**src/rtl/pdm_multi_channel.sv**
```systemverilog
// pdm_multi_channel
//   Multi-channel first-order PDM (sigma-delta) DAC on a Wishbone bus, with a
//   per-channel enable mask and a shared slew limiter that ramps each
//   channel's live level one step per tick toward its written target.
//
// Ports:
//   clk, rst        clock, synchronous active-high reset
//   wb_stb, wb_we   Wishbone strobe / write enable (zero wait states)
//   wb_adr          register address: 0..7 target, 8..15 current (RO),
//                   16 enable mask, 17 slew_div; everything else reads 0
//   wb_dat_i        write data
//   wb_dat_o        combinational read data
//   wb_ack          acknowledge (= wb_stb)
//   pdm             one PDM bitstream per channel
//   settled         every enabled channel has current == target
module pdm_multi_channel #(
  parameter int BITS     = 8,
  parameter int CHANNELS = 4
) (
  input  logic                clk,
  input  logic                rst,
  input  logic                wb_stb,
  input  logic                wb_we,
  input  logic [4:0]          wb_adr,
  input  logic [15:0]         wb_dat_i,
  output logic [15:0]         wb_dat_o,
  output logic                wb_ack,
  output logic [CHANNELS-1:0] pdm,
  output logic                settled
);

  logic [CHANNELS*BITS-1:0] target_flat;
  logic [CHANNELS*BITS-1:0] current_flat;
  logic [CHANNELS-1:0]      at_target;
  logic [CHANNELS-1:0]      enable;
  logic [15:0]              slew_div;
  logic [15:0]              prescaler;
  logic                     wr;
  logic                     bypass;
  logic                     tick;

  assign wr     = wb_stb & wb_we;
  assign wb_ack = wb_stb;
  assign bypass = (slew_div == '0);
  assign tick   = !bypass && (prescaler == slew_div - 16'd1);

  always_ff @(posedge clk) begin
    if (rst) begin
      enable    <= '0;
      slew_div  <= '0;
      prescaler <= '0;
    end else begin
      if (wr && wb_adr == 5'd16) enable <= wb_dat_i[CHANNELS-1:0];
      if (wr && wb_adr == 5'd17) begin
        slew_div  <= wb_dat_i;
        prescaler <= '0;
      end else if (bypass || tick) begin
        prescaler <= '0;
      end else begin
        prescaler <= prescaler + 16'd1;
      end
    end
  end

  for (genvar g = 0; g < CHANNELS; g++) begin : g_ch
    logic [BITS-1:0] target_q;
    logic [BITS-1:0] current_q;
    logic [BITS:0]   acc_q;

    always_ff @(posedge clk) begin
      if (rst) begin
        target_q  <= '0;
        current_q <= '0;
        acc_q     <= '0;
      end else begin
        if (wr && wb_adr == 5'(g)) target_q <= wb_dat_i[BITS-1:0];
        if (!enable[g]) begin
          current_q <= '0;
          acc_q     <= '0;
        end else begin
          // Carry out of the BITS-wide sum is the PDM bit; only the low
          // BITS are fed back.
          acc_q <= {1'b0, acc_q[BITS-1:0]} + {1'b0, current_q};
          if (bypass) begin
            current_q <= target_q;
          end else if (tick && current_q != target_q) begin
            current_q <= (current_q < target_q) ? current_q + BITS'(1)
                                                : current_q - BITS'(1);
          end
        end
      end
    end

    assign target_flat[g*BITS +: BITS]  = target_q;
    assign current_flat[g*BITS +: BITS] = current_q;
    assign at_target[g]                 = (current_q == target_q);
    assign pdm[g]                       = acc_q[BITS];
  end

  assign settled = &(~enable | at_target);

  always_comb begin
    wb_dat_o = '0;
    for (int unsigned i = 0; i < CHANNELS; i++) begin
      if (wb_adr == 5'(i))     wb_dat_o[BITS-1:0] = target_flat[i*BITS +: BITS];
      if (wb_adr == 5'(i + 8)) wb_dat_o[BITS-1:0] = current_flat[i*BITS +: BITS];
    end
    if (wb_adr == 5'd16) wb_dat_o[CHANNELS-1:0] = enable;
    if (wb_adr == 5'd17) wb_dat_o = slew_div;
  end

endmodule

```
**config.mk**
```make
export PLATFORM = ihp-sg13g2
export DESIGN_NAME = pdm_multi_channel
export DESIGN_NICKNAME = d
export VERILOG_FILES = /design/src/rtl/pdm_multi_channel.sv
export SDC_FILE = /design/constraint.sdc
export NUM_CORES = 1
export LEC_CHECK = 0
export ABC_AREA = 1
export ABC_CLOCK_PERIOD_IN_PS = 2400
export BUFFER_PORTS_ARGS = -buffer_cell sg13g2_buf_2
export CORE_ASPECT_RATIO = 0.5
export CORE_MARGIN = 35
export CORE_UTILIZATION = 45
export DETAILED_ROUTE_END_ITERATION = 10
export PLACE_DENSITY = 0.72
export SKIP_CTS_REPAIR_TIMING = 1
export SYNTH_ARGS = -nofsm -noshare
export SYNTH_HDL_FRONTEND = slang
export SYNTH_SLANG_ARGS = --single-unit
```
**constraint.sdc**
```tcl
create_clock -name clk -period 2.4 [get_ports clk]
set_clock_uncertainty 0.1 [all_clocks]
set_input_delay 0.24 -clock clk [delete_from_list [all_inputs] [get_ports clk]]
set_output_delay 0.24 -clock clk [all_outputs]
set_load 0.02 [all_outputs]
```
==> impl_metrics.tcl, run 1 <==
set metrics [dict create \
    status "complete, but fails checks" \
    violations "fanout limit" \
    r2r-start "slew_div[0]" \
    period_needed_ps 2380 \
    slew_viol_final 0 \
    synth_sequential_area_ratio 0.394 \
    grt_pass1_wl_um 58000 \
    end_kind "register" \
    cp.required_ps 2540 \
    cts.sinks 136 \
    hold_viol_final 0 \
    power.total_mw 6.22 \
    hp-class "input pin to register" \
    wl_metal2_um 18800 \
    peakVddDrop_mv 6.36 \
    routabilityCongestion 0.512 \
    drv_cap 0 \
    dr.max_layer_used "Metal5" \
    synthesis.area_um2 16900 \
    final_nets 1635 \
    path_clk_slew_ps 20 \
    coreArea_um2 36300 \
    io_pins 47 \
    cp-endpoint "g_ch[3].current_q[7]" \
    placed_area_um2 18200 \
    initial_core_util 0.466 \
    n_antenna_cell 0 \
    vias 9438 \
    cts_buffers 49 \
    fin_cells 1616 \
    worst_setup_path_start_kind "register" \
    path_cells "nor2_2 -> nand4_1 -> buf_2 -> nor3_2 -> nand4_1 -> buf_1 -> nor3_2 -> nand4_1 -> buf_2 -> buf_1 -> nand3_1 -> nand2_2 -> nor2_2 -> buf_1 -> nand3b_1 -> buf_4 -> nand3_1 -> nor2b_1 -> nor2_1" \
    nWellTaps 0 \
    yosys_warnings 1 \
    cp.depth 19 \
    clk_latency_ps 370 \
    fp.dieW_um 344 \
    final_cell_mix "279 x nand2_1, 162 x inv_1, 136 x dfrbpq_1, 136 x tiehi, 128 x nor2_1" \
    root_buffer "buf_8" \
    drv_fanout 1 \
    h-tree-depth 5 \
    cp_slowest_cell "dfrbpq_1" \
    track_usage 0.0680 \
    grt_max_degree 17 \
    antenna_found_initial 0 \
    setup_viol 0 \
    drt_iter0_drc 571 \
    fmax_ghz 0.421 \
    clock_path_buffers 3 \
    period_share 0.990 \
    hold_slack_ps 55.2 \
    cpLargestDelayFamily "simple AND/OR/NAND/NOR gates" \
    wl_per_cell_um 23.3 \
    drc 0 \
    area_growth_pct 19.4 \
    reg2regPathDepth 19 \
    die_y_um 207 \
    mostFrequentLayoutCell "nand2_1" \
    grt_pass1_vias 8948 \
    rsz0062_at_grt "true" \
    via_per_inst 5.84 \
    max_stage_delay_ps 190 \
    dpl.hpwl_um 29700 \
    ant_nets 0 \
    synth.distinct_cells 29 \
    r2r_end "g_ch[3].current_q[7]" \
    layout-drive-gt1-share 0.0978 \
    power.density_nw_per_um2 308 \
    tritoncts "built" \
    worst_pin_slew_ps 421 \
    routed-wl-metal4_um 2170 \
    slew_headroom 0.832 \
    rows 35 \
    wl_metal3_um 16700 \
    avgSynthCellArea_um2 12.5 \
    crit_buf_inv 6 \
    r2r_slack_ps 20 \
    power_leakage_nw 1100 \
    wl_um 37700 \
    critical_path_class "register to register" \
    hold_path_depth 3 \
    yosys_most_used_dff "dfrbpq_1" \
    fin_area_um2 20200 \
    drt_pass1_iterations 5 \
    port_buffers 46 \
    synth_cells 1348 \
    arrival_ps 2520 \
    synth-seq-cells 136 \
    cp_max_fo 5 \
    placedCellCount 1522 \
    crit_path_start "slew_div[0]" \
    dieArea_um2 71300 \
    overflow 0 \
]
-- state kept, by name, summed over array words and instances (netlist names) --
name / flops
g_ch.acc_q: 36
g_ch.current_q: 32
g_ch.target_q: 32
prescaler: 16
slew_div: 16
enable: 4
-- cells in the mapped netlist (3+ instances only) --
| master | number | area share |
|---|---|---|
| dfrbpq_1 | 136 | 0.39 |
| nor3_1 | 47 | 0.025 |
| a21oi_2 | 6 | 0.0051 |
| nand2_1 | 282 | 0.12 |
| buf_4 | 5 | 0.0043 |
| a21oi_1 | 120 | 0.064 |
| xor2_1 | 30 | 0.026 |
| xnor2_1 | 44 | 0.038 |
| o21ai_1 | 105 | 0.056 |
| and2_1 | 8 | 0.0043 |
| buf_2 | 9 | 0.0048 |
| nor2_2 | 6 | 0.0039 |
| buf_1 | 63 | 0.027 |
| a22oi_1 | 19 | 0.012 |
| nand2b_1 | 12 | 0.0064 |
| inv_1 | 154 | 0.050 |
| nand4_1 | 15 | 0.0097 |
| nor2b_1 | 41 | 0.022 |
| nand3_1 | 68 | 0.036 |
| nand3b_1 | 6 | 0.0045 |
| nand2_2 | 17 | 0.011 |
| a221oi_1 | 13 | 0.011 |
| nor4_1 | 3 | 0.0019 |
| nor2_1 | 131 | 0.056 |
-- worst register-to-register path, stage by stage, from the launching register on --
cell and delay (ps):
dfrbpq_1 190, nor2_2 100, nand4_1 140, buf_2 120
nor3_2 140, nand4_1 140, buf_1 110, nor3_2 120
nand4_1 110, buf_2 120, buf_1 70, nand3_1 50
nand2_2 60, nor2_2 120, buf_1 110, nand3b_1 110
buf_4 120, nand3_1 40, nor2b_1 150, nor2_1 50
-- through the flow --
| step | TNS [ps] | util | worst slack, ps |
|---|---|---|---|
| 2_1_floorplan | 0 | - | 418 |
| 5_1_grt | -3650 | 0.557 | -136 |
| 4_1_cts | -3.12 | 0.545 | -3.12 |
| 3_3_place_gp | 0 | 0.502 | 134 |
| 6_report | 0 | 0.557 | 23.7 |
| 3_5_place_dp | 0 | 0.502 | 0.974 |
-- routing by layer --
| layer | vias up | GRT usage |
|---|---|---|
| Metal4 | 12 | 0.00143 |
| Metal5 | - | 0 |
| Metal1 | 4853 | - |
| Metal3 | 378 | 0.113 |
| Metal2 | 4195 | 0.162 |
-- power by group --
| part | switching, mW | internal (mW) | total (mW) |
|---|---|---|---|
| clock | 0.848 | 1.98 | 2.83 |
| combinational | 0.197 | 0.103 | 0.301 |
| sequential | 0.00588 | 3.08 | 3.09 |
| total | 1.05 | 5.17 | 6.22 |
-- how the worst min path moves through the flow --
stage | slack (ps) | end | startpoint
final | 60 | g_ch[3].target_q[2] | wb_dat_i[2]
after global routing | 40 | g_ch[3].target_q[2] | wb_dat_i[2]
after CTS | -40 | slew_div[14] | wb_dat_i[14]
after detailed placement | 200 | g_ch[3].acc_q[0] | g_ch[3].acc_q[0]
after global placement | 190 | prescaler[0] | prescaler[0]
after floorplan | 170 | prescaler[0] | prescaler[0]
-- final cells by class --
cell class	instances	area [µm²]
Clock buffer	49	1500
Clock inverter	8	43.5
Fill cell	2068	16100
Inverter	158	875
Multi-Input combinational cell	976	8800
Sequential cell	136	6660
Tie cell	136	987
Timing Repair Buffer	153	1330
-- logic make-up (layout without fill, tap and decap cells) --
logic type	after synthesis	in the layout	share of synthesized area
xor gates and xnor gates	74	74	0.0635
buffers and inverters	235	368	0.0879
AOI/OAI and AO/OA	264	264	0.150
and+or+nand+nor	638	638	0.304
other	1	136	0.000429
DFF	136	136	0.394
Power figures use the tool's default switching activity.
==> run 2, diff against run 1 <==
Settings changed: BUFFER_PORTS_ARGS -buffer_cell sg13g2_buf_2 to -buffer_cell sg13g2_buf_4, SLEW_MARGIN set to 5.
==> run 2 against run 1 <==
Against the previous run:
- highest routed layer unchanged
- power is 0.25% higher
- die area is the same
- the run still ends with fanout limit unresolved
- sequential share of layout area is 0.21 points lower
- first-iteration DRC count increased by 3.9%
- critical path depth increased by 6
- non-clock buffer count fell by 14
- setup slack better by 110 ps
- largest cell class unchanged
==> impl_metrics.tcl, run 2 (same netlist as run 1, synthesis figures left out) <==
set metrics [dict create \
    dpl.hpwl_um 28900 \
    port_buffers 46 \
    h-tree-depth 5 \
    period_share 0.946 \
    fp.dieW_um 344 \
    crit_path_frequent_cell "nand2_1" \
    n_antenna_cell 0 \
    largest_register "g_ch.acc_q" \
    grt_pass1_wl_um 56300 \
    rsz0062_at_grt "true" \
    power.total_mw 6.24 \
    via_per_inst 5.70 \
    power.density_nw_per_um2 307 \
    grt_max_degree 17 \
    vias 9129 \
    die_y_um 207 \
    period_needed_ps 2270 \
    cts_buffers 49 \
    violations "fanout limit" \
    area_growth_pct 20.2 \
    cp_slowest_cell "dfrbpq_1" \
    hold_slack_ps 12.0 \
    fin_area_um2 20300 \
    coreArea_um2 36300 \
    top_regs "g_ch.acc_q x36, g_ch.current_q x32, g_ch.target_q x32" \
    nWellTaps 0 \
    rows 35 \
    cts.sinks 136 \
    clock_path_buffers 3 \
    layout-drive-gt1-share 0.0961 \
    final_nets 1621 \
    antenna_found_initial 0 \
    placed_area_um2 18500 \
    crit_buf_inv 5 \
    worst_pin_slew_ps 413 \
    cp_max_fo 5 \
    final_cell_mix "280 x nand2_1, 162 x inv_1, 136 x tiehi, 135 x dfrbpq_1, 130 x nor2_1" \
    wl_per_cell_um 22.9 \
    drt_iter0_drc 593 \
    drv_fanout 1 \
    drc 0 \
    max_stage_delay_ps 190 \
    cpLargestDelayFamily "simple AND/OR/NAND/NOR gates" \
    io_pins 47 \
    overflow 0 \
    clk_latency_ps 380 \
    initial_core_util 0.466 \
    hold_viol_final 0 \
    wl_um 36700 \
    power_leakage_nw 1110 \
    drv_cap 0 \
    tritoncts "built" \
    end_kind "register" \
    mostFrequentLayoutCell "nand2_1" \
    critical_path_class "register to register" \
    status "complete, but fails checks" \
    worst_setup_path_start_kind "register" \
    hp-class "input pin to register" \
    path_clk_slew_ps 30 \
    grt_pass1_vias 8802 \
    routabilityCongestion 0.500 \
    largest_reg_flops 36 \
    slew_headroom 0.835 \
    dieArea_um2 71300 \
    arrival_ps 2410 \
    cp.required_ps 2540 \
    slew_viol_final 0 \
    final.setup.tns_ps 0 \
    setup_viol 0 \
    peakVddDrop_mv 16.7 \
    track_usage 0.0663 \
    fmax_ghz 0.441 \
    drt_pass1_iterations 5 \
    root_buffer "buf_8" \
    ant_nets 0 \
]
==> run 2: cell count changes in the layout (fill, tap and decap cells not counted), moves of 2 or more <==
cell    change
buf_4      +45
buf_2      -45
nor2_1      +2
nor2_2      -2
buf_1      -15
==> run 2: metal layers <==
layer	global-route usage	up-vias	part of all wire	routed length [µm]
Metal1	-	4819	-	-
Metal2	0.158	4033	0.51	18600
Metal3	0.112	267	0.45	16400
Metal4	0.000896	10	0.042	1540
Metal5	0	-	0.0024	89
==> run 2: final timing paths <==
kind,from,to,slack [ps],cells past startpoint
max,slew_div[0],g_ch[2].current_q[6],130,25
min,wb_dat_i[6],g_ch[0].target_q[6],10,3
max reg2reg,slew_div[0],g_ch[2].current_q[6],130,25
min reg2reg,prescaler[0],prescaler[0],210,1
==> run 2: report_power, final <==
part	switching, mW	total, mW	internal [mW]
Combinational	0.194	0.302	0.108
Clock	0.862	2.85	1.98
Sequential	0.00574	3.09	3.08
Total	1.06	6.24	5.17
==> run 2: metrics by stage <==
step / instances / setup slack (ps) / util
after CTS: 1580 / 59.6 / 0.552
after global routing: 1602 / -38.5 / 0.561
after global placement: 1523 / 107 / 0.510
after detailed placement: 1523 / 62.1 / 0.510
after floorplan: 1483 / 418 / -
final: 1602 / 130 / 0.561
==> run 2: area by class of cell <==
| cell class | count | area [µm²] |
|---|---|---|
| Timing Repair Buffer | 139 | 1480 |
| Multi-Input combinational cell | 976 | 8770 |
| Fill cell | 2016 | 15900 |
| Tie cell | 136 | 987 |
| Clock inverter | 8 | 43.5 |
| Inverter | 158 | 875 |
| Sequential cell | 136 | 6660 |
| Clock buffer | 49 | 1500 |
==> run 2: worst register-to-register path: stages, from the launching register on <==
cell	delay, ps
dfrbpq_1	190
nor2_2	70
buf_2	100
nand3_1	180
buf_1	110
nand2_1	30
nand2_1	60
xnor2_1	70
nand2_1	70
nor2_1	60
nand2_1	50
nor2_1	60
nand2_1	60
nor2b_1	80
nand2_1	70
nor2b_2	70
nand2_2	60
nor2_2	140
nand3_1	120
buf_4	100
buf_2	90
inv_2	40
nand2_1	50
nand2_1	50
nor2_2	30
nor2_1	40
==> run 3, diff against run 2 <==
Settings changed: ABC_CLOCK_PERIOD_IN_PS 2400 to not set, CAP_MARGIN set to 15, PLACE_DENSITY 0.72 to not set.
==> run 3 against run 2 <==
Against the previous run:
- the run ends with fanout limit, setup timing unresolved
- via count about the same
- non-clock buffer count increased by 17
- cell count increased by 1.1%
- wire length increased by 3.1%
- hold slack improved by 7.0 ps
- global-route usage increased by 0.24 points
- fmax decreased by 8.1%
- register-to-register slack got worse by 200 ps
- critical path depth decreased by 7
- count of clock-buffer cells in the layout unchanged
- clock power about the same
- sequential share of layout area decreased by 0.47 points
==> impl_metrics.tcl, run 3 (same netlist as run 1, synthesis figures left out) <==
set metrics [dict create \
    status "complete, but fails checks" \
    violations "fanout limit, setup timing" \
    grt_pass1_vias 8958 \
    port_buffers 46 \
    power.density_nw_per_um2 304 \
    ant_nets 0 \
    grt_use_metal2 0.152 \
    cts_buffers 49 \
    area_growth_pct 21.9 \
    final.setup.tns_ps -517 \
    io_pins 47 \
    fmax_ghz 0.405 \
    largest_register "g_ch.acc_q" \
    worst_slack_ps -69.0 \
    drv_cap 0 \
    rsz0062_at_grt "true" \
    grt_pass1_wl_um 58000 \
    final_cell_mix "269 x nand2_1, 162 x inv_1, 136 x dfrbpq_1, 136 x tiehi, 126 x nor2_1" \
    worst_pin_slew_ps 420 \
    drc 0 \
    initial_core_util 0.466 \
    n_antenna_cell 0 \
    r2r_slack_ps -70 \
    final_nets 1638 \
    layout-drive-gt1-share 0.109 \
    grt_max_degree 17 \
    critical_path_class "register to register" \
    vias 9125 \
    fp.dieW_um 344 \
    die_y_um 207 \
    cp_slowest_cell "nand3b_1" \
    setup_viol 16 \
    slew_headroom 0.833 \
    slew_viol_final 0 \
    mostFrequentLayoutCell "nand2_1" \
    drv_fanout 1 \
    period_needed_ps 2470 \
    tritoncts "built" \
    path_clk_slew_ps 30 \
    end_kind "register" \
    max_stage_delay_ps 230 \
    rows 35 \
    path_cells "nor2_2 -> nand4_1 -> buf_4 -> nor3_2 -> nand3_1 -> nor2_2 -> nand3_1 -> buf_1 -> nand2_2 -> nand2_2 -> xnor2_1 -> nand2_2 -> nor2_2 -> nand3b_1 -> buf_2 -> nand2_2 -> nand2_1 -> a21oi_1" \
    arrival_ps 2600 \
    hp-class "input pin to register" \
    clk_latency_ps 370 \
    worst_setup_path_start_kind "register" \
    cts.sinks 136 \
    wl_um 37800 \
    r2r-start "slew_div[0]" \
    gr-max-usage-layer "Metal2" \
    crit_path_start "slew_div[0]" \
    cp_max_fo 7 \
    top_regs "g_ch.acc_q x36, g_ch.current_q x32, g_ch.target_q x32" \
    wl_per_cell_um 23.4 \
    use_metal3 0.125 \
    antenna_found_initial 0 \
    period_share 1.03 \
    hold_viol_final 0 \
    overflow 0 \
    dpl.hpwl_um 29800 \
    via_per_inst 5.64 \
    fill_cells 2070 \
    cp.required_ps 2540 \
    track_usage 0.0687 \
    largest_reg_flops 36 \
    min_from "wb_dat_i[6]" \
    power_leakage_nw 1080 \
    dieArea_um2 71300 \
    coreArea_um2 36300 \
    routabilityCongestion 0.494 \
    drt_pass1_iterations 4 \
    hold_slack_ps 19.1 \
    peakVddDrop_mv 6.02 \
    nWellTaps 0 \
    crit_path_frequent_cell "nand2_2" \
    drt_iter0_drc 515 \
    grt_use_metal4 0.000836 \
    clock_path_buffers 3 \
    h-tree-depth 5 \
    root_buffer "buf_8" \
]
[run 3: worst max-delay path: cells and delay by family, from the launching register on]
kind,cells,cell delay (ps)
AO/OA/AOI/OAI,1,70
buffers and inverters,3,380
flip-flops,1,190
AND/OR/NAND/NOR,13,1410
XOR/XNOR,1,160
[run 3: final cells by class]
class,count,area (µm²),share of cell area
multi-input combinational,976,8890,0.431
clock inverter,8,43.5,0.00211
timing repair buffer,156,1660,0.0805
sequential,136,6660,0.323
inverter,158,875,0.0424
clock buffer,49,1500,0.0729
tie,136,987,0.0479
[run 3: path summary, 6_finish.rpt]
| kind | to | cells after the start |
|---|---|---|
| worst max-delay path | g_ch[3].current_q[4] | 18 |
| worst min-delay path | g_ch[1].target_q[6] | 3 |
| worst max register to register | g_ch[3].current_q[4] | 18 |
| worst min register to register | g_ch[1].acc_q[0] | 2 |
[run 3: metrics by stage]
stage                     power [mW]  cell area, µm²  utilization  setup slack [ps]  cells
after floorplan                 3.31           17900            -               418   1483
after global routing            6.45           20600        0.569              -239   1619
after CTS                       6.26           20100        0.553             -80.6   1584
after global placement          3.39           18500        0.510              43.9   1527
final                           6.27           20600        0.569             -69.0   1619
after detailed placement        3.39           18500        0.510             -71.7   1527
[run 3: metal layers]
layer	wire (µm)	part of all wire	up-vias
Metal1	-	-	4862
Metal2	18200	0.48	4001
Metal3	17900	0.47	252
Metal4	1590	0.042	10
Metal5	129	0.0034	-
[run 3: power breakdown]
part           switching, mW  total (mW)  internal, mW
combinational          0.201       0.314         0.113
clock                  0.880        2.87          1.98
sequential           0.00579        3.09          3.08
total                   1.09        6.27          5.18
